This run uses the IHP SG13G2 PDK with a modified .lib file. The gates' delay, capacitance and power values were changed, so the results differ from those of the original IHP SG13G2. The other PDK files (.lef, .gds, wire RC) are unchanged.

==> config.mk <==
export PLATFORM = ihp-sg13g2
export DESIGN_NAME = pipeline_stall_controller
export DESIGN_NICKNAME = d
export VERILOG_FILES = /design/src/rtl/pipeline_stall_controller.sv
export SDC_FILE = /design/constraint.sdc
export NUM_CORES = 1
export LEC_CHECK = 0
export BUFFER_PORTS_ARGS = -buffer_cell sg13g2_buf_2
export CAP_MARGIN = 20
export CORE_ASPECT_RATIO = 0.8
export CORE_UTILIZATION = 39
export DETAILED_ROUTE_END_ITERATION = 16
export LIB_FILES = /design/modified/sg13g2_stdcell_typ_1p20V_25C.lib
export PLACE_DENSITY = 0.67
export SLEW_MARGIN = 30
export SYNTH_ARGS = -nofsm -noshare
export SYNTH_HDL_FRONTEND = slang
export SYNTH_SLANG_ARGS = --single-unit
==> constraint.sdc <==
create_clock -name clk -period 0.8 [get_ports clk]
set_input_delay 0.08 -clock clk [delete_from_list [all_inputs] [get_ports clk]]
set_output_delay 0.08 -clock clk [all_outputs]
set_load 0.02 [all_outputs]
==> src/rtl/pipeline_stall_controller.sv <==
// IF/ID stall/flush responder: owns the IF/ID register, drives PC write-enable and ID/EX bubble.
// Optional performance counters are enabled by defining PERF_COUNTERS_EN.
//
// state | meaning
// RUN   | pipeline advancing normally
// STALL | IF/ID held, bubble inserted into ID/EX
// FLUSH | IF/ID squashed by a taken branch/jump (one cycle per flush_req)
module pipeline_stall_controller #(
  parameter int          XLEN      = 32,
  parameter int          MAX_STALL = 4,
  parameter int          CNT_W     = 16,
  parameter logic [31:0] NOP_INSTR = 32'h00000013
) (
  input  logic             clk,
  input  logic             rst_n,
  input  logic             stall_req,
  input  logic             flush_req,
  input  logic [XLEN-1:0]  if_instr,
  input  logic [XLEN-1:0]  if_pc,
  input  logic             if_valid,
  output logic             pc_write_en,
  output logic [XLEN-1:0]  if_id_instr,
  output logic [XLEN-1:0]  if_id_pc,
  output logic             if_id_valid,
  output logic             id_ex_bubble,
  output logic [1:0]       ctrl_state,
  output logic             stall_timeout,
  output logic [CNT_W-1:0] stall_count,
  output logic [CNT_W-1:0] flush_count
);

  typedef enum logic [1:0] {
    RUN   = 2'd0,
    STALL = 2'd1,
    FLUSH = 2'd2
  } state_t;

  localparam int RL_W = $clog2(MAX_STALL + 1);
  localparam logic [RL_W-1:0] RL_LOAD = RL_W'(MAX_STALL);
  localparam logic [RL_W-1:0] RL_ONE  = RL_W'(1);
  localparam logic [XLEN-1:0] NOP     = XLEN'(NOP_INSTR);

  state_t          state;
  logic [RL_W-1:0] run_left;
  logic            stall_eff;

  // A taken branch wins: the stalled instruction is squashed anyway.
  assign stall_eff    = stall_req & ~flush_req;
  assign pc_write_en  = ~stall_eff;
  assign id_ex_bubble = stall_eff | flush_req;
  assign ctrl_state   = state;

  always_ff @(posedge clk) begin
    if (!rst_n) begin
      state         <= RUN;
      if_id_instr   <= NOP;
      if_id_pc      <= '0;
      if_id_valid   <= 1'b0;
      run_left      <= RL_LOAD;
      stall_timeout <= 1'b0;
    end else begin
      if (flush_req) begin
        if_id_instr <= NOP;
        if_id_valid <= 1'b0;
      end else if (!stall_eff) begin
        if_id_instr <= if_valid ? if_instr : NOP;
        if_id_pc    <= if_pc;
        if_id_valid <= if_valid;
      end

      if (flush_req)      state <= FLUSH;
      else if (stall_eff) state <= STALL;
      else                state <= RUN;

      // Down-counter of remaining tolerated stall cycles; terminal count flags the timeout.
      if (stall_eff) begin
        if (run_left != '0) begin
          run_left <= run_left - RL_ONE;
          if (run_left == RL_ONE) stall_timeout <= 1'b1;
        end
      end else begin
        run_left <= RL_LOAD;
      end
    end
  end

`ifdef PERF_COUNTERS_EN
  logic [CNT_W-1:0] stall_cnt_q;
  logic [CNT_W-1:0] flush_cnt_q;

  always_ff @(posedge clk) begin
    if (!rst_n) begin
      stall_cnt_q <= '0;
      flush_cnt_q <= '0;
    end else begin
      if (stall_eff && (stall_cnt_q != '1)) stall_cnt_q <= stall_cnt_q + CNT_W'(1);
      if (flush_req && (flush_cnt_q != '1)) flush_cnt_q <= flush_cnt_q + CNT_W'(1);
    end
  end

  assign stall_count = stall_cnt_q;
  assign flush_count = flush_cnt_q;
`else
  assign stall_count = '0;
  assign flush_count = '0;
`endif

endmodule

==> ihp-sg13g2_excerpts/config.mk <==
# Excerpt of ihp-sg13g2/config.mk
# The design's config.mk overrides what is set with ?=.
export DONT_USE_CELLS += \
sg13g2_lgcp_1 \
sg13g2_sighold \
sg13g2_slgcp_1 \
sg13g2_dfrbp_2
export IO_PLACER_V ?= Metal2
export IO_PLACER_H ?= Metal3
export MIN_ROUTING_LAYER    ?= Metal2
export MAX_ROUTING_LAYER    ?= Metal5
==> ihp-sg13g2_excerpts/tech.lef <==
# Excerpt of ihp-sg13g2/lef/sg13g2_tech.lef
LAYER Metal1
  TYPE ROUTING ;
  DIRECTION HORIZONTAL ;
  PITCH 0.42 ;
  WIDTH 0.16 ;
END Metal1
LAYER Metal2
  TYPE ROUTING ;
  DIRECTION VERTICAL ;
  PITCH 0.48 ;
  WIDTH 0.20 ;
END Metal2
LAYER Metal3
  TYPE ROUTING ;
  DIRECTION HORIZONTAL ;
  PITCH 0.42 ;
  WIDTH 0.20 ;
END Metal3
LAYER Metal4
  TYPE ROUTING ;
  DIRECTION VERTICAL ;
  PITCH 0.48 ;
  WIDTH 0.20 ;
END Metal4
LAYER Metal5
  TYPE ROUTING ;
  DIRECTION HORIZONTAL ;
  PITCH 0.42 ;
  WIDTH 0.20 ;
END Metal5
# Excerpt of ihp-sg13g2/lef/sg13g2_stdcell.lef
SITE CoreSite
  CLASS CORE ;
  SIZE 0.48 BY 3.78 ;
END CoreSite
==> ihp-sg13g2_excerpts/setRC.tcl <==
# Excerpt of ihp-sg13g2/setRC.tcl
# kohm/um and pF/um, for estimates until the routed wires are extracted.
set_layer_rc -layer Metal2 -resistance 2.53519E-03 -capacitance 1.69121E-04
set_layer_rc -layer Metal3 -resistance 1.54329E-03 -capacitance 1.82832E-04
set_layer_rc -layer Metal4 -resistance 6.31424E-04 -capacitance 1.66454E-04
set_layer_rc -layer Metal5 -resistance 6.84051E-04 -capacitance 8.57431E-05
set_wire_rc -signal -resistance 2.07259E-03 -capacitance 1.73072E-04
set_wire_rc -clock -resistance 2.48603E-03 -capacitance 1.44812E-04
==> ihp-sg13g2_excerpts/modified/cells.lib <==
/* modified .lib (not the original values) */
/* An excerpt, not the whole library; the values are the modified ones that the flow read. Cells:
   for some kinds of gate, the type with the most total area after synthesis of the first run. Some
   cells of the worst setup path after layout of the first run are included. Delay tables are given
   for some arcs of that path, cut to the rows and columns near its slews and loads. Of an arc's
   conditions, only those that set its delay on the path are kept. Further tables are examples, with
   their first few index points only. Other cells, attributes and tables are omitted. */
/* /design/modified/sg13g2_stdcell_typ_1p20V_25C.lib (modified) */
library (sg13g2_stdcell_typ_1p20V_25C) {
  delay_model : table_lookup;
  capacitive_load_unit (1,pf);
  leakage_power_unit : "1pW";
  time_unit : "1ns";
  voltage_unit : "1V";
  nom_voltage : 1.2;
  power_lut_template (POWER_7x7ds1) {
    variable_1 : input_transition_time;
    variable_2 : total_output_net_capacitance;
  }
  lu_table_template (TIMING_DELAY_7x7ds1) {
    variable_1 : input_net_transition;
    variable_2 : total_output_net_capacitance;
  }
  power_lut_template (passive_POWER_7x1ds1) {
    variable_1 : input_transition_time;
  }
  cell (sg13g2_a21oi_1) {
    area : 9.072;
    cell_leakage_power : 54.949;
    pin (Y) {
      direction : "output";
      function : "!((A1*A2)+B1)";
      timing () {
        related_pin : "A1";
        timing_sense : negative_unate;
        timing_type : combinational;
        cell_rise (TIMING_DELAY_7x7ds1) {
          index_1 ("0.0186, 0.0966, 0.174");
          index_2 ("0.001, 0.0234, 0.039");
          values ( \
            "0.0333062, 0.126879, 0.190803", \
            "0.0515799, 0.149925, 0.214149", \
            "0.061583, 0.169301, 0.234343" \
          );
        }
      }
    }
    pin (A1) {
      direction : "input";
      capacitance : 0.00331531;
      rise_capacitance : 0.00328451;
      fall_capacitance : 0.00334611;
    }
    pin (A2) {
      direction : "input";
      capacitance : 0.00335444;
      rise_capacitance : 0.0034054;
      fall_capacitance : 0.00330348;
    }
    pin (B1) {
      direction : "input";
      capacitance : 0.00316612;
      rise_capacitance : 0.00324368;
      fall_capacitance : 0.00308857;
    }
  }
  cell (sg13g2_and2_1) {
    area : 9.072;
    cell_leakage_power : 122.473;
    pin (X) {
      direction : "output";
      function : "(A*B)";
      timing () {
        related_pin : "A";
        timing_sense : positive_unate;
        timing_type : combinational;
        cell_rise (TIMING_DELAY_7x7ds1) {
          index_1 ("0.0186, 0.0966");
          index_2 ("0.001, 0.0234, 0.039");
          values ( \
            "0.0358006, 0.0729443, 0.0965439", \
            "0.0531831, 0.0908523, 0.114411" \
          );
        }
      }
      internal_power () {
        related_pin : "B";
        rise_power (POWER_7x7ds1) {
          index_1 ("0.0186, 0.0966");
          index_2 ("0.001, 0.0234, 0.039");
          values ( \
            "0.00564186, 0.00593244, 0.00593414", \
            "0.00546386, 0.00572398, 0.00579354" \
          );
        }
      }
    }
    pin (A) {
      direction : "input";
      capacitance : 0.00246628;
      rise_capacitance : 0.00246804;
      fall_capacitance : 0.00246452;
    }
    pin (B) {
      direction : "input";
      capacitance : 0.00246004;
      rise_capacitance : 0.00251181;
      fall_capacitance : 0.00240826;
    }
  }
  cell (sg13g2_buf_1) {
    area : 7.2576;
    cell_leakage_power : 87.1504;
    pin (X) {
      direction : "output";
      function : "A";
    }
    pin (A) {
      direction : "input";
      capacitance : 0.00258026;
      rise_capacitance : 0.00261371;
      fall_capacitance : 0.00254682;
    }
  }
  cell (sg13g2_buf_2) {
    area : 9.072;
    pin (X) {
      direction : "output";
      function : "A";
      timing () {
        related_pin : "A";
        timing_sense : positive_unate;
        timing_type : combinational;
        cell_rise (TIMING_DELAY_7x7ds1) {
          index_1 ("0.0186, 0.0966");
          index_2 ("0.001, 0.0468");
          values ( \
            "0.0510222, 0.114844", \
            "0.0850926, 0.149898" \
          );
        }
      }
    }
    pin (A) {
      direction : "input";
      capacitance : 0.00298596;
      rise_capacitance : 0.00303582;
      fall_capacitance : 0.00293609;
    }
  }
  cell (sg13g2_dfrbpq_1) {
    area : 48.9888;
    cell_leakage_power : 255.258;
    pin (Q) {
      direction : "output";
      function : "IQ";
      timing () {
        related_pin : "CLK";
        timing_sense : non_unate;
        timing_type : rising_edge;
        cell_rise (TIMING_DELAY_7x7ds1) {
          index_1 ("0.0186, 0.0966");
          index_2 ("0.001, 0.0234");
          values ( \
            "0.0797191, 0.112994", \
            "0.0988803, 0.132448" \
          );
        }
      }
    }
    pin (CLK) {
      direction : "input";
      capacitance : 0.00249271;
      rise_capacitance : 0.00267242;
      fall_capacitance : 0.00228306;
      internal_power () {
        rise_power (passive_POWER_7x1ds1) {
          index_1 ("0.0186, 0.0966, 0.174");
          values ( \
            "0.00751182, 0.00724914, 0.00726709" \
          );
        }
      }
    }
    pin (D) {
      direction : "input";
      capacitance : 0.00127766;
      rise_capacitance : 0.00126858;
      fall_capacitance : 0.00128675;
    }
    pin (RESET_B) {
      direction : "input";
      capacitance : 0.00457799;
      rise_capacitance : 0.00458693;
      fall_capacitance : 0.00457054;
    }
    ff (IQ,IQN) {
      clear : "RESET_B'";
      clocked_on : "CLK";
      next_state : "D";
    }
  }
  cell (sg13g2_dlygate4sd3_1) {
    area : 16.3296;
    pin (X) {
      direction : "output";
      function : "A";
      timing () {
        related_pin : "A";
        timing_sense : positive_unate;
        timing_type : combinational;
        cell_rise (TIMING_DELAY_7x7ds1) {
          index_1 ("0.0186, 0.0966");
          index_2 ("0.001, 0.0234, 0.039");
          values ( \
            "0.313996, 0.384889, 0.425696", \
            "0.350959, 0.421886, 0.462619" \
          );
        }
        cell_fall (TIMING_DELAY_7x7ds1) {
          index_1 ("0.0186, 0.0966");
          index_2 ("0.001, 0.0234");
          values ( \
            "0.326626, 0.397717", \
            "0.365888, 0.436957" \
          );
        }
      }
    }
    pin (A) {
      direction : "input";
      capacitance : 0.001712;
      rise_capacitance : 0.0016908;
      fall_capacitance : 0.0017332;
    }
  }
  cell (sg13g2_inv_1) {
    area : 5.4432;
    cell_leakage_power : 47.8824;
    pin (Y) {
      direction : "output";
      function : "!(A)";
      timing () {
        related_pin : "A";
        timing_sense : negative_unate;
        timing_type : combinational;
        cell_rise (TIMING_DELAY_7x7ds1) {
          index_1 ("0.0186, 0.0966, 0.174");
          index_2 ("0.001, 0.0234, 0.039");
          values ( \
            "0.0191252, 0.0789541, 0.119167", \
            "0.0370451, 0.118462, 0.160278", \
            "0.0459971, 0.149758, 0.19645" \
          );
        }
      }
    }
    pin (A) {
      direction : "input";
      capacitance : 0.0030395;
      rise_capacitance : 0.00309435;
      fall_capacitance : 0.00298465;
    }
  }
  cell (sg13g2_mux2_1) {
    area : 18.144;
    cell_leakage_power : 251.266;
    pin (X) {
      direction : "output";
      function : "(!S*A0)+(S*A1)";
      timing () {
        related_pin : "A0";
        timing_sense : positive_unate;
        timing_type : combinational;
        cell_rise (TIMING_DELAY_7x7ds1) {
          index_1 ("0.0186, 0.0966, 0.174");
          index_2 ("0.001, 0.0234");
          values ( \
            "0.0404365, 0.076582", \
            "0.0586134, 0.0949291", \
            "0.0709826, 0.107755" \
          );
        }
      }
      internal_power () {
        related_pin : "S";
        rise_power (POWER_7x7ds1) {
          index_1 ("0.0186, 0.0966, 0.174");
          index_2 ("0.001, 0.0234");
          values ( \
            "0.0114367, 0.0119163", \
            "0.0113216, 0.0117769", \
            "0.0112823, 0.0116484" \
          );
        }
      }
    }
    pin (A0) {
      direction : "input";
      capacitance : 0.00228005;
      rise_capacitance : 0.00231487;
      fall_capacitance : 0.00224523;
    }
    pin (A1) {
      direction : "input";
      capacitance : 0.00236538;
      rise_capacitance : 0.00240006;
      fall_capacitance : 0.0023307;
    }
    pin (S) {
      direction : "input";
      capacitance : 0.00414125;
      rise_capacitance : 0.0041792;
      fall_capacitance : 0.0041033;
    }
  }
  cell (sg13g2_nand3_1) {
    area : 9.072;
    cell_leakage_power : 82.8256;
    pin (Y) {
      direction : "output";
      function : "!(A*B*C)";
      timing () {
        related_pin : "A";
        timing_sense : negative_unate;
        timing_type : combinational;
        cell_rise (TIMING_DELAY_7x7ds1) {
          index_1 ("0.0186, 0.0966");
          index_2 ("0.001, 0.0234");
          values ( \
            "0.0207511, 0.0724036", \
            "0.0399283, 0.107218" \
          );
        }
      }
    }
    pin (A) {
      direction : "input";
      capacitance : 0.00313895;
      rise_capacitance : 0.00317816;
      fall_capacitance : 0.00309974;
    }
    pin (B) {
      direction : "input";
      capacitance : 0.00328034;
      rise_capacitance : 0.00339525;
      fall_capacitance : 0.00316544;
    }
    pin (C) {
      direction : "input";
      capacitance : 0.0032473;
      rise_capacitance : 0.00337927;
      fall_capacitance : 0.00311532;
    }
  }
  cell (sg13g2_nor2_1) {
    area : 7.2576;
    cell_leakage_power : 61.3634;
    pin (Y) {
      direction : "output";
      function : "!(A+B)";
    }
    pin (A) {
      direction : "input";
      capacitance : 0.00264539;
      rise_capacitance : 0.0026206;
      fall_capacitance : 0.00267019;
    }
    pin (B) {
      direction : "input";
      capacitance : 0.00253958;
      rise_capacitance : 0.00260371;
      fall_capacitance : 0.00247545;
    }
  }
  cell (sg13g2_nor2b_2) {
    area : 12.7008;
    pin (Y) {
      direction : "output";
      function : "!(A+!B_N)";
      timing () {
        related_pin : "B_N";
        timing_sense : positive_unate;
        timing_type : combinational;
        cell_rise (TIMING_DELAY_7x7ds1) {
          index_1 ("0.0186, 0.0966");
          index_2 ("0.001, 0.0468");
          values ( \
            "0.0612747, 0.166906", \
            "0.0909355, 0.196659" \
          );
        }
      }
    }
    pin (A) {
      direction : "input";
      capacitance : 0.00493434;
      rise_capacitance : 0.00507034;
      fall_capacitance : 0.00479834;
    }
    pin (B_N) {
      direction : "input";
      capacitance : 0.00233201;
      rise_capacitance : 0.00237077;
      fall_capacitance : 0.00229325;
    }
  }
  cell (sg13g2_o21ai_1) {
    area : 9.072;
    cell_leakage_power : 74.7176;
    pin (Y) {
      direction : "output";
      function : "!((A1+A2)*B1)";
      timing () {
        related_pin : "B1";
        timing_sense : negative_unate;
        timing_type : combinational;
        when : "(!A1 * A2)";
        cell_fall (TIMING_DELAY_7x7ds1) {
          index_1 ("0.0186, 0.0966, 0.174");
          index_2 ("0.001, 0.0234");
          values ( \
            "0.0174035, 0.07149", \
            "0.0292517, 0.0939958", \
            "0.0355432, 0.113235" \
          );
        }
      }
    }
    pin (A1) {
      direction : "input";
      capacitance : 0.00296696;
      rise_capacitance : 0.00304848;
      fall_capacitance : 0.00288545;
    }
    pin (A2) {
      direction : "input";
      capacitance : 0.00293973;
      rise_capacitance : 0.00310424;
      fall_capacitance : 0.00277522;
    }
    pin (B1) {
      direction : "input";
      capacitance : 0.00282447;
      rise_capacitance : 0.00290367;
      fall_capacitance : 0.00274528;
    }
  }
  cell (sg13g2_tiehi) {
    area : 7.2576;
    cell_leakage_power : 32.517;
    pin (L_HI) {
      direction : "output";
      function : "1";
    }
  }
}
(results with the modified .lib)
# Word-level counts from Yosys, hierarchy flattened
# Index checks and enable logic that the tools add are counted.
[totals]
word_cells = 22
register_bits = 71
inputBits = 69
output_inout_bits = 102
[op_classes]
muxes = 3
bitwise = 5
n_eq_ne = 1
addsub = 1
n_reduce_logical = 5
[op_table]
columns = ["op", "count"]
rows = [
  ["$mux W32", 1],
  ["$reduce_and A2 Y1", 2],
  ["$eq A3 B1 Y1 const B", 1],
  ["$not A1 Y1", 3],
  ["$reduce_and A3 Y1", 1],
  ["$reduce_bool A3 Y1", 1],
  ["$sub A3 B1 Y3 const B", 1],
  ["$mux W2", 1],
  ["$reduce_or A2 Y1", 1],
  ["$and A1 B1 Y1", 1],
  ["$mux W1", 1],
  ["$or A1 B1 Y1", 1],
]

# Logic depth before layout (Yosys ltp)
# Gate-level depths: netlist of the first run.
[depth]
ltp_word = 4
mapped_depth = 6
ltp_nobuf = 4

# Least setup slack after synthesis of the first run
# Ideal clock, no wire load.
[synth_path]
kind = "input -> register"
start = "input stall_req"
end = "register if_id_instr[3]"
t_arrival_ps = 432
required_time_ps = 738
setup_time_ps = 62
slack_ps = 307
stages = 6
path_buffers = 2
path_cell_list = "nor2b_2 buf_8 inv_8 buf_8 nand3_1 a21oi_1"
[synth_between]
elab_chain_len = 1
[synth_rtl]
columns = ["element", "line_no", "source"]
rows = [
  ["start: declaration", "16", "input logic stall_req,"],
  ["$and A1 B1 Y1", "48", "assign stall_eff = stall_req & ~flush_req;"],
  ["end signal: assignment", "66", "if_id_instr <= if_valid ? if_instr : NOP;"],
  ["end: declaration", "22", "output logic [XLEN-1:0] if_id_instr,"],
]
# No other way between the ends.
# A chain may end at the register's enable or synchronous reset.

# Final worst setup path of the first run
[layout_path]
start = "input rst_n"
end = "register if_id_instr[0]"
[layout_between]
elab_chain_len = 2
[layout_rtl]
columns = ["element", "line_no", "source"]
rows = [
  ["start: declaration", "15", "input logic rst_n,"],
  ["$not A1 Y1 (no source line)", "n/a", ""],
  ["$reduce_or A2 Y1 (no source line)", "n/a", ""],
]
# No other way between the ends.

# Use of the excerpt's cells after synthesis of the first run
[synth_cell_usage]
columns = ["cell_type", "count", "total_area_um2"]
rows = [
  ["dfrbpq_1", 71, 3478.2],
  ["mux2_1", 32, 580.6],
  ["and2_1", 33, 299.4],
  ["a21oi_1", 31, 281.2],
  ["buf_1", 38, 275.8],
  ["nand3_1", 29, 263.1],
  ["nor2_1", 6, 43.5],
  ["o21ai_1", 4, 36.3],
  ["inv_1", 4, 21.8],
  ["nor2b_2", 1, 12.7],
  ["buf_2", 1, 9.1],
  ["tiehi", 1, 7.3],
  ["other types (9)", 59, 636.9],
  ["total", 310, 5945.8],
]

# Worst setup path after layout of the first run, arc by arc
# Loads are pin plus wire capacitance. Wire resistance can move a delay away from a plain table lookup.
[layout_launch]
kind = "input -> register"
input_arrival_ns = 0.0800
[layout_path_arcs]
columns = ["cell_type", "pins", "edge_in_out", "input_wire_delay_ns", "input_slew_ns", "fanout", "load_cap_pF", "arc_delay_ns", "out_arrival_ns"]
rows = [
  ["dlygate4sd3_1", "A -> X", "rise -> rise", 0.0000, 0.0001, 1, 0.0046, 0.3165, 0.3965],
  ["buf_2", "A -> X", "rise -> rise", 0.0000, 0.0364, 7, 0.0367, 0.1081, 0.5047],
  ["nor2b_2", "B_N -> Y", "rise -> rise", 0.0005, 0.0763, 3, 0.0141, 0.1134, 0.6186],
  ["o21ai_1", "B1 -> Y", "rise -> fall", 0.0002, 0.0611, 1, 0.0043, 0.0327, 0.6515],
  ["dlygate4sd3_1", "A -> X", "fall -> fall", 0.0000, 0.0266, 1, 0.0029, 0.3367, 0.9882],
]
[layout_capture]
t_arrival_ns = 0.9882
required_time_ns = 1.0510
slack_ns = 0.0628

(results with the modified .lib)
==> flow_summary_export.csv, run 1 <==
group,metric,value,unit
worst_setup_path,worst_setup_path_start_kind,"input port",
yosys,syn_area,0.005946,sq mm
sta,worst_pin_slew,0.1874,ns
yosys,synth_xor_area_share,0,%
floorplanning,core,0.01458,sq mm
placed_design,hpwl,10890,um
sta,rsz0062_at_grt,"false",
yosys,synth_simple_gate_area_share,15.90,%
clocking,clock-sinks,71,
worst_setup_path,criticalPathCategory,"input port to flip-flop",
sta,drv_fanout,1,
global_routing,track_usage,7.999,%
floorplanning,die_h,145.4,um
floorplanning,die_area,0.02517,sq mm
routing,wire_per_inst,23.24,um
global_routing,antenna_found_initial,0,
yosys,synthMuxAreaShare,9.765,%
yosys,synth_area_leader_cell,"dfrbpq_1",
routing,dr.first_iter.drc_count,126,
sta,skew,0.002934,ns
floorplanning,ioPinCount,171,
status,failed_checks,"max-fanout violations",
worst_hold_path,min-delay-start,"if_valid",
routing,wl,14670,um
placed_design,portBuffers,138,
yosys,synthCells,310,
status,status,"finished, violations left",
routing,drt.antenna.violating_nets,0,
routing,drc,0,
floorplanning,dieWidth,173.0,um
power_and_ir_drop,leakagePower,245.7,nW
clocking,cts_tree,"done",
floorplanning,initial_core_util,40.78,%
clocking,cts_buffer_depth,2,
layout,nNetsFinal,693,
worst_setup_path,cp_common_cell,"dlygate4sd3_1",
worst_setup_path,crit_arrival,0.99,ns
placed_design,placed_cells,530,
worst_hold_path,hold_class,"input port to flip-flop",
layout,fin_cells,631,
yosys,synth_most_common_cell,"dfrbpq_1",
sta,fmax,1356,MHz
yosys,synth_area_leaders,"dfrbpq_1 58%, mux2_1 9.8%, and2_1 5.0%, a21oi_1 4.7%, buf_1 4.6%",
global_routing,gr-total-overflow,0,
global_routing,grt_pass1_vias,3250,
global_routing,grt_pass1_wl,22850,um
sta,finalSetupViolCount,0,
yosys,synth_cell_types,21,
sta,finalCriticalPeriod,0.7372,ns
sta,min_period_over_period,92.16,%
layout,drive_gt1_share,26.78,%
sta,final_max_slew_viol_count,0,
yosys,synth-compound-area-share,5.340,%
global_routing,grt_max_degree,17,
worst_setup_path,path_cells,"dlygate4sd3_1, buf_2, nor2b_2, o21ai_1, dlygate4sd3_1",
yosys,yosysSeqAreaShare,58.50,%
yosys,synth_comb_area_leader,"simple AND/OR/NAND/NOR gates",
yosys,synth_common_cells,"71 x dfrbpq_1, 38 x buf_1, 36 x nand2_1",
layout,antennaDiodeCount,0,
power_and_ir_drop,vdd_ir_drop_max,0.01448,V
routing,via_per_inst,4.626,
layout,area_growth,58.04,%
worst_setup_path,path_max_fanout,7,
sta,whs,0.03302,ns
clocking,root_buffer,"buf_4",
yosys,synth_flop_cell,"dfrbpq_1",
yosys,synth_top_area_share,58.50,%
worst_setup_path,cp_top_family,"buffers and inverters",
yosys,avgSynthCellArea,19.18,sq um
power_and_ir_drop,power.density,782.1,mW/mm^2
routing,first_pass_iters,4,
worst_setup_path,cp_slowest_cell,"dlygate4sd3_1",
worst_setup_path,max_stage_delay,0.34,ns
clocking,ctsHtreeMaxLevel,4,
yosys,yosys_warnings,1,
worst_setup_path,crit_required,1.05,ns
placed_design,place.gp.congestion,0.5713,
yosys,ys_seq_elements,71,
routing,vias,2919,
worst_setup_path,cp_num_buf_inv,3,
clocking,cts_buffers,17,
floorplanning,num_rows,28,
sta,hold_viol,0,
worst_setup_path,end_kind,"flip-flop",
clocking,cts_setup_buffers,0,
flow_run,cap_violations,0,
sta,relSlewSlack,92.52,%
clocking,clk_pin_slew,0.03,ns
sta,tns,0,ns
worst_setup_path,cp-startpoint,"rst_n",
worst_setup_path,r2r-start,"run_left[2]$_SDFFE_PN1P_",
floorplanning,n_tap_cell,0,
clocking,clock_latency,0.31,ns
[routing by layer]
layer   wire, um  GRT usage, %  up-vias  part of all wire, %
Metal2      8822         21.97     1309                   60
Metal5         0             0        -                    0
Metal3      5735         11.35       24                   39
Metal1         -             -     1586                    -
Metal4       109             0        0                 0.74
[layout make-up]
cell class              instances  area, sq um
multi-input cells             179         1847
clock buffers                  26        457.2
tie cells                     103        747.5
inverters                       5        39.92
repair buffers                247         2827
flip-flops and latches         71         3478
fillers                       727         5184
[worst min-delay path, stage by stage]
cell and delay (ns):
buf_2 0.10, buf_1 0.08, nand3_1 0.03, a21oi_1 0.04
[where the power goes]
| part | internal (W) | total [W] | switching [W] |
|---|---|---|---|
| clock network | 0.00194 | 0.00292 | 0.000983 |
| registers | 0.00335 | 0.00340 | 0.0000406 |
| logic | 0.000595 | 0.00103 | 0.000435 |
[sequential cells by signal, summed over array words and instances (netlist names)]
register and flops:
if_id_valid 1, stall_timeout 1, if_id_instr 32, if_id_pc 32
ctrl_state 2, run_left 3
[logic make-up after synthesis]
kind of cell,Yosys count
compound gates,35
flops,71
other cells,2
mux,32
simple gates,112
buf+inv,58
[what timing repair did]
item | 4_1_cts | 5_1_grt
hold buffers | 75 | 0
resized for setup | 0 | 1
endpoints found under the setup margin | 0 | 1
hold endpoints to repair | 69 | 0
[through the flow]
| step | setup slack, ns | area [sq um] | total power (W) | util [%] |
|---|---|---|---|---|
| 6_report | 0.06276 | 9397 | 0.007349 | 64.45 |
| 5_1_grt | 0.03523 | 9397 | 0.007693 | 64.45 |
| 4_1_cts | 0.04867 | 9393 | 0.007429 | 64.42 |
| 3_5_place_dp | 0.1054 | 7711 | 0.004181 | 52.89 |
| 3_3_place_gp | 0.1006 | 7711 | 0.004171 | 52.89 |
| 2_1_floorplan | 0.3067 | 6679 | 0.003922 | - |
[cell usage in the layout (no fill, tap or decap), drive strengths merged, types with 6 or more instances in the layout]
master	count
dfrbpq	71
and2	33
tiehi	71
dlygate4sd3	75
mux2	32
nand2	36
a21oi	31
nand3	29
buf	198
tielo	32
nor2	6
[worst paths after layout]
path	endpoint	slack (ns)	cells after the start
setup / recovery	if_id_instr[0]$_SDFFE_PP1N_	0.06	5
hold / removal	if_id_instr[20]$_SDFFE_PP0N_	0.03	4
setup reg to reg	stall_timeout$_SDFFE_PN0P_	0.12	4
hold reg to reg	run_left[0]$_SDFFE_PN0P_	0.15	1
No activity file was read; power rests on OpenSTA's default activity.
==> run 2, diff against run 1 <==
--- a/config.mk
+++ b/config.mk
@@ -8,10 +8,10 @@
 export BUFFER_PORTS_ARGS = -buffer_cell sg13g2_buf_2
 export CAP_MARGIN = 20
 export CORE_ASPECT_RATIO = 0.8
-export CORE_UTILIZATION = 39
+export CORE_UTILIZATION = 48
 export DETAILED_ROUTE_END_ITERATION = 16
 export LIB_FILES = /design/modified/sg13g2_stdcell_typ_1p20V_25C.lib
-export PLACE_DENSITY = 0.67
+export PLACE_DENSITY = 0.8
 export SLEW_MARGIN = 30
 export SYNTH_ARGS = -nofsm -noshare
 export SYNTH_HDL_FRONTEND = slang
(results with the modified .lib)
==> run 2 against run 1 <==
Effect of this change: die area is 15% lower; critical path type unchanged; clock skew down 0.0020 ns; worst setup slack worse by 0.0031 ns; highest routed layer is now Metal5; hold slack got worse by 0.0017 ns; sequential power about the same; the run still ends with max-fanout violations unresolved; sequential cell count unchanged; global-route usage increased by 1.8 points; maximum frequency decreased by 0.42%.
==> flow_summary_export.csv, run 2 (same netlist as run 1, synthesis figures left out) <==
group,metric,value,unit
global_routing,grt_max_degree,17,
placed_design,hpwl,10650,um
clocking,clock_latency,0.31,ns
clocking,clk_pin_slew,0.03,ns
clocking,root_buffer,"buf_4",
layout,reg.largest.list,"if_id_instr: 32 flops, if_id_pc: 32 flops, run_left: 3 flops",
power_and_ir_drop,power.density,793.8,mW/mm^2
global_routing,grt_pass1_wl,23110,um
sta,tns,0,ns
clocking,cts_setup_buffers,0,
routing,via_per_inst,4.746,
worst_setup_path,end_kind,"flip-flop",
worst_setup_path,worstReg2RegEnd,"if_id_instr[1]$_SDFFE_PP1N_",
sta,final_max_slew_viol_count,0,
clocking,cts_buffer_depth,2,
sta,fmax,1351,MHz
layout,final_cell_mix,"147 x buf_2, 71 x dfrbpq_1, 71 x tiehi",
routing,vias,2966,
clocking,post_cts_resized,0,
floorplanning,dieWidth,159.4,um
sta,finalSetupViolCount,0,
floorplanning,ioPinCount,171,
status,failed_checks,"max-fanout violations",
power_and_ir_drop,leakagePower,151.6,nW
clocking,cts_tree,"done",
worst_setup_path,crit_arrival,0.99,ns
worst_setup_path,rr_worst_depth,3,
sta,hold_viol,0,
worst_setup_path,crit_required,1.05,ns
layout,drive_gt1_share,27.04,%
sta,drv_fanout,1,
worst_setup_path,r2r-start,"if_id_instr[1]$_SDFFE_PP1N_",
sta,rsz0062_at_grt,"false",
worst_setup_path,worst_setup_path_start_kind,"input port",
layout,antennaDiodeCount,0,
worst_setup_path,r2r_slack,0.22,ns
status,status,"finished, violations left",
flow_run,cap_violations,0,
power_and_ir_drop,vdd_ir_drop_max,0.009986,V
routing,wire_per_inst,24.87,um
worst_hold_path,hold_path_end,"if_id_pc[17]$_SDFFE_PN0P_",
routing,drt.antenna.violating_nets,0,
layout,final_core_util,79.18,%
floorplanning,die_area,0.02145,sq mm
worst_setup_path,criticalPathCategory,"input port to flip-flop",
worst_hold_path,hold_path_depth,3,
routing,dr.first_iter.drc_count,189,
floorplanning,n_tap_cell,0,
floorplanning,core,0.01170,sq mm
floorplanning,initial_core_util,50.81,%
sta,relSlewSlack,91.40,%
sta,min_period_over_period,92.55,%
layout,fillers,461,
routing,first_pass_iters,4,
routing,drc,0,
clocking,cts_buffers,17,
clocking,clock-sinks,71,
placed_design,place.gp.congestion,0.5742,
sta,skew,0.0008985,ns
global_routing,grt_pass1_vias,3155,
worst_hold_path,min-delay-start,"rst_n",
sta,finalCriticalPeriod,0.7404,ns
global_routing,antenna_found_initial,0,
sta,worst_pin_slew,0.2157,ns
layout,final_common_cell,"buf_2",
global_routing,track_usage,9.834,%
placed_design,placed_cells,529,
worst_setup_path,path_max_fanout,4,
layout,area_growth,55.84,%
global_routing,gr-total-overflow,0,
layout,fin_cells,625,
routing,wl,15540,um
floorplanning,die_h,134.5,um
layout,nNetsFinal,687,
floorplanning,num_rows,25,
worst_hold_path,hold_class,"input port to flip-flop",
placed_design,portBuffers,138,
clocking,ctsHtreeMaxLevel,4,
==> run 2: routing by layer <==
metal	routed length [um]	GRT usage [%]	up-vias	share of wire, %
Metal1	-	-	1575	-
Metal2	9475	28.53	1320	61
Metal3	5728	12.86	69	37
Metal4	335	0.2403	2	2.2
Metal5	2	0	-	0.013
==> run 2: how the worst max path moves through the flow <==
stage | start | slack, ns | end
floorplan | stall_req | 0.31 | if_id_instr[3]$_SDFFE_PP0N_
global placement | stall_req | 0.13 | if_id_instr[20]$_SDFFE_PP0N_
detailed placement | stall_req | 0.1 | if_id_instr[8]$_SDFFE_PP0N_
CTS | flush_req | 0.08 | if_id_instr[1]$_SDFFE_PP1N_
global route | flush_req | 0.03 | if_id_instr[1]$_SDFFE_PP1N_
finish | flush_req | 0.06 | if_id_instr[1]$_SDFFE_PP1N_
==> run 2: repair_timing <==
action | in CTS | in global routing
hold buffers | 70 | 0
endpoints found under the hold margin | 65 | 0
endpoints found under the setup margin | 0 | 0
==> run 2: per-stage QoR <==
| step | total power [W] | cell area (sq um) | worst slack (ns) | hold WS, ns |
|---|---|---|---|---|
| 2_1_floorplan | 0.003922 | 6679 | 0.3067 | 0.1242 |
| 3_3_place_gp | 0.004151 | 7666 | 0.1280 | 0.1429 |
| 3_5_place_dp | 0.004162 | 7666 | 0.09751 | 0.1483 |
| 4_1_cts | 0.007331 | 9266 | 0.07927 | 0.02589 |
| 5_1_grt | 0.007632 | 9266 | 0.03399 | 0.02913 |
| 6_report | 0.007355 | 9266 | 0.05963 | 0.03129 |
==> run 2: power breakdown <==
part           switching (W)  internal, W  total, W
clock               0.000998      0.00194   0.00294
sequential         0.0000438      0.00335   0.00340
combinational       0.000446     0.000571   0.00102
total                0.00149      0.00587   0.00736
==> run 2: worst max-delay path, stage by stage <==
cell and delay [ns]:
buf_2 0.07, dlygate4sd3_1 0.37, nor2b_1 0.09, o21ai_1 0.04, dlygate4sd3_1 0.34
==> run 2: cell type report <==
type                            instances  area (sq um)  share of cell area (%)
Clock buffer                           26         457.2                   4.934
Timing Repair Buffer                  241          2700                   29.14
Tie cell                              103         747.5                   8.067
Multi-Input combinational cell        179          1843                   19.89
Inverter                                5         39.92                  0.4308
Sequential cell                        71          3478                   37.54
==> run 3, diff against run 2 <==
--- a/config.mk
+++ b/config.mk
@@ -12,6 +12,7 @@
 export DETAILED_ROUTE_END_ITERATION = 16
 export LIB_FILES = /design/modified/sg13g2_stdcell_typ_1p20V_25C.lib
 export PLACE_DENSITY = 0.8
+export REMOVE_ABC_BUFFERS = 1
 export SLEW_MARGIN = 30
 export SYNTH_ARGS = -nofsm -noshare
 export SYNTH_HDL_FRONTEND = slang
(results with the modified .lib)
==> run 3 against run 2 <==
Effect of this change: the run still ends with max-fanout violations unresolved; register-to-register slack improved by 0.21 ns; utilization rose by 0.37 points; sequential share of layout area fell by 0.18 points; combinational power barely moved; clock skew barely moved; clock power barely moved; cell count rose by 1.1%; die area did not move; largest power group unchanged.
==> flow_summary_export.csv, run 3 (same netlist as run 1, synthesis figures left out) <==
group,metric,value,unit
power_and_ir_drop,vdd_ir_drop_max,0.01987,V
worst_setup_path,crit_required,1.05,ns
clocking,cts_buffers,17,
floorplanning,dieWidth,159.4,um
status,failed_checks,"max-fanout violations",
floorplanning,num_rows,25,
global_routing,grt_pass1_vias,3161,
sta,drv_fanout,1,
floorplanning,initial_core_util,50.81,%
placed_design,placed_cells,539,
sta,final_max_slew_viol_count,0,
clocking,clock-sinks,71,
placed_design,post-place-ws,0.07468,ns
worst_setup_path,crit_arrival,0.98,ns
clocking,clock_latency,0.31,ns
placed_design,place.gp.congestion,0.5404,
placed_design,hpwl,11370,um
floorplanning,die_h,134.5,um
worst_setup_path,cp_top_family,"buffers and inverters",
worst_setup_path,cp.depth,5,
routing,via_per_inst,4.714,
sta,relSlewSlack,92.53,%
status,status,"finished, violations left",
floorplanning,n_tap_cell,0,
layout,nNetsFinal,694,
routing,wl,15100,um
worst_setup_path,path_max_fanout,7,
layout,area_growth,56.58,%
clocking,cts_buffer_depth,2,
sta,hold_viol,0,
sta,fmax,1358,MHz
sta,skew,0.0007689,ns
placed_design,placedInstanceArea,0.007753,sq mm
routing,drt.antenna.violating_nets,0,
layout,fin_cells,632,
floorplanning,ioPinCount,171,
global_routing,grt_max_degree,17,
power_and_ir_drop,leakagePower,149.8,nW
global_routing,antenna_found_initial,0,
layout,final_cell_mix,"141 x buf_2, 71 x dfrbpq_1, 71 x tiehi",
routing,dr.first_iter.drc_count,211,
routing,vias,2979,
routing,first_pass_iters,4,
worst_setup_path,cp_slowest_cell,"dlygate4sd3_1",
sta,min_period_over_period,92.07,%
worst_setup_path,cp_common_cell,"dlygate4sd3_1",
layout,drive_gt1_share,26.27,%
global_routing,track_usage,9.509,%
worst_setup_path,max_stage_delay,0.36,ns
layout,antennaDiodeCount,0,
placed_design,portBuffers,138,
sta,rsz0062_at_grt,"false",
worst_setup_path,end_kind,"flip-flop",
layout,reg.largest.list,"if_id_instr: 32 flops, if_id_pc: 32 flops, run_left: 3 flops",
power_and_ir_drop,power.density,787.3,mW/mm^2
worst_setup_path,rr_worst_depth,3,
flow_run,cap_violations,0,
routing,drc,0,
sta,finalCriticalPeriod,0.7366,ns
floorplanning,core,0.01170,sq mm
layout,final_common_cell,"buf_2",
sta,worst_pin_slew,0.1873,ns
worst_setup_path,worst_setup_path_start_kind,"input port",
global_routing,grt_pass1_wl,22550,um
clocking,clk_pin_slew,0.03,ns
layout,design_area,0.009310,sq mm
worst_hold_path,hold_class,"input port to flip-flop",
routing,wire_per_inst,23.89,um
clocking,root_buffer,"buf_4",
worst_hold_path,hold_path_depth,3,
clocking,ctsHtreeMaxLevel,4,
worst_setup_path,criticalPathCategory,"input port to flip-flop",
global_routing,gr-total-overflow,0,
worst_setup_path,path_cells,"dlygate4sd3_1, buf_4, nand3_1, dlygate4sd3_1, a21oi_1",
floorplanning,die_area,0.02145,sq mm
clocking,cts_tree,"done",
worst_setup_path,cp_num_buf_inv,3,
sta,setup_ws,0.06341,ns
sta,finalSetupViolCount,0,
run 3: cell count changes in the layout (fill, tap and decap cells not counted), sizes merged:
cell / before / now
dlygate4sd3: 70 / 67
buf: 197 / 207
run 3: layer usage:
layer	vias up	wire length, um	share of wire (%)	track usage (%)
Metal1	1589	-	-	-
Metal4	2	367	2.4	0.1529
Metal5	-	7	0.046	0
Metal2	1329	9411	62	28.18
Metal3	59	5315	35	12.06
run 3: where the power goes:
part | switching [W] | internal (W)
Sequential | 0.0000431 | 0.00336
Clock | 0.000966 | 0.00194
Combinational | 0.000446 | 0.000580
run 3: final timing paths:
path / start / end / slack (ns)
min reg2reg: run_left[0]$_SDFFE_PN0P_ / run_left[0]$_SDFFE_PN0P_ / 0.15
min: rst_n / if_id_instr[5]$_SDFFE_PP0N_ / 0.03
max reg2reg: run_left[2]$_SDFFE_PN1P_ / stall_timeout$_SDFFE_PN0P_ / 0.43
max: if_valid / if_id_instr[18]$_SDFFE_PP0N_ / 0.06
run 3: cell type report:
type / count / area, sq um
Clock buffer: 26 / 457.2
Fill cell: 476 / 2393
Sequential cell: 71 / 3478
Inverter: 5 / 39.92
Tie cell: 103 / 747.5
Multi-Input combinational cell: 179 / 1843
Timing Repair Buffer: 248 / 2743
run 3: metrics by stage:
stage / power [W] / hold slack, ns / setup TNS (ns) / utilization, %
detailed placement: 0.004187 / 0.1455 / 0 / 66.25
global placement: 0.004167 / 0.1430 / 0 / 66.12
global route: 0.007609 / 0.02676 / 0 / 79.55
floorplan: 0.003795 / 0.1242 / -5.495 / -
finish: 0.007329 / 0.02520 / 0 / 79.55
CTS: 0.007350 / 0.02056 / 0 / 79.50
run 3: worst min-delay path: cells and delay by family:
family | cells | cell delay, ns
AND/OR/NAND/NOR | 1 | 0.11
buffers and inverters | 1 | 0.07
AO/OA/AOI/OAI | 1 | 0.05
run 3: timing repair:
item	in CTS	in global routing
setup buffers	0	0
resized for setup	0	1
hold buffers	67	0
endpoints found under the setup margin	0	1
endpoints found under the hold margin	66	0
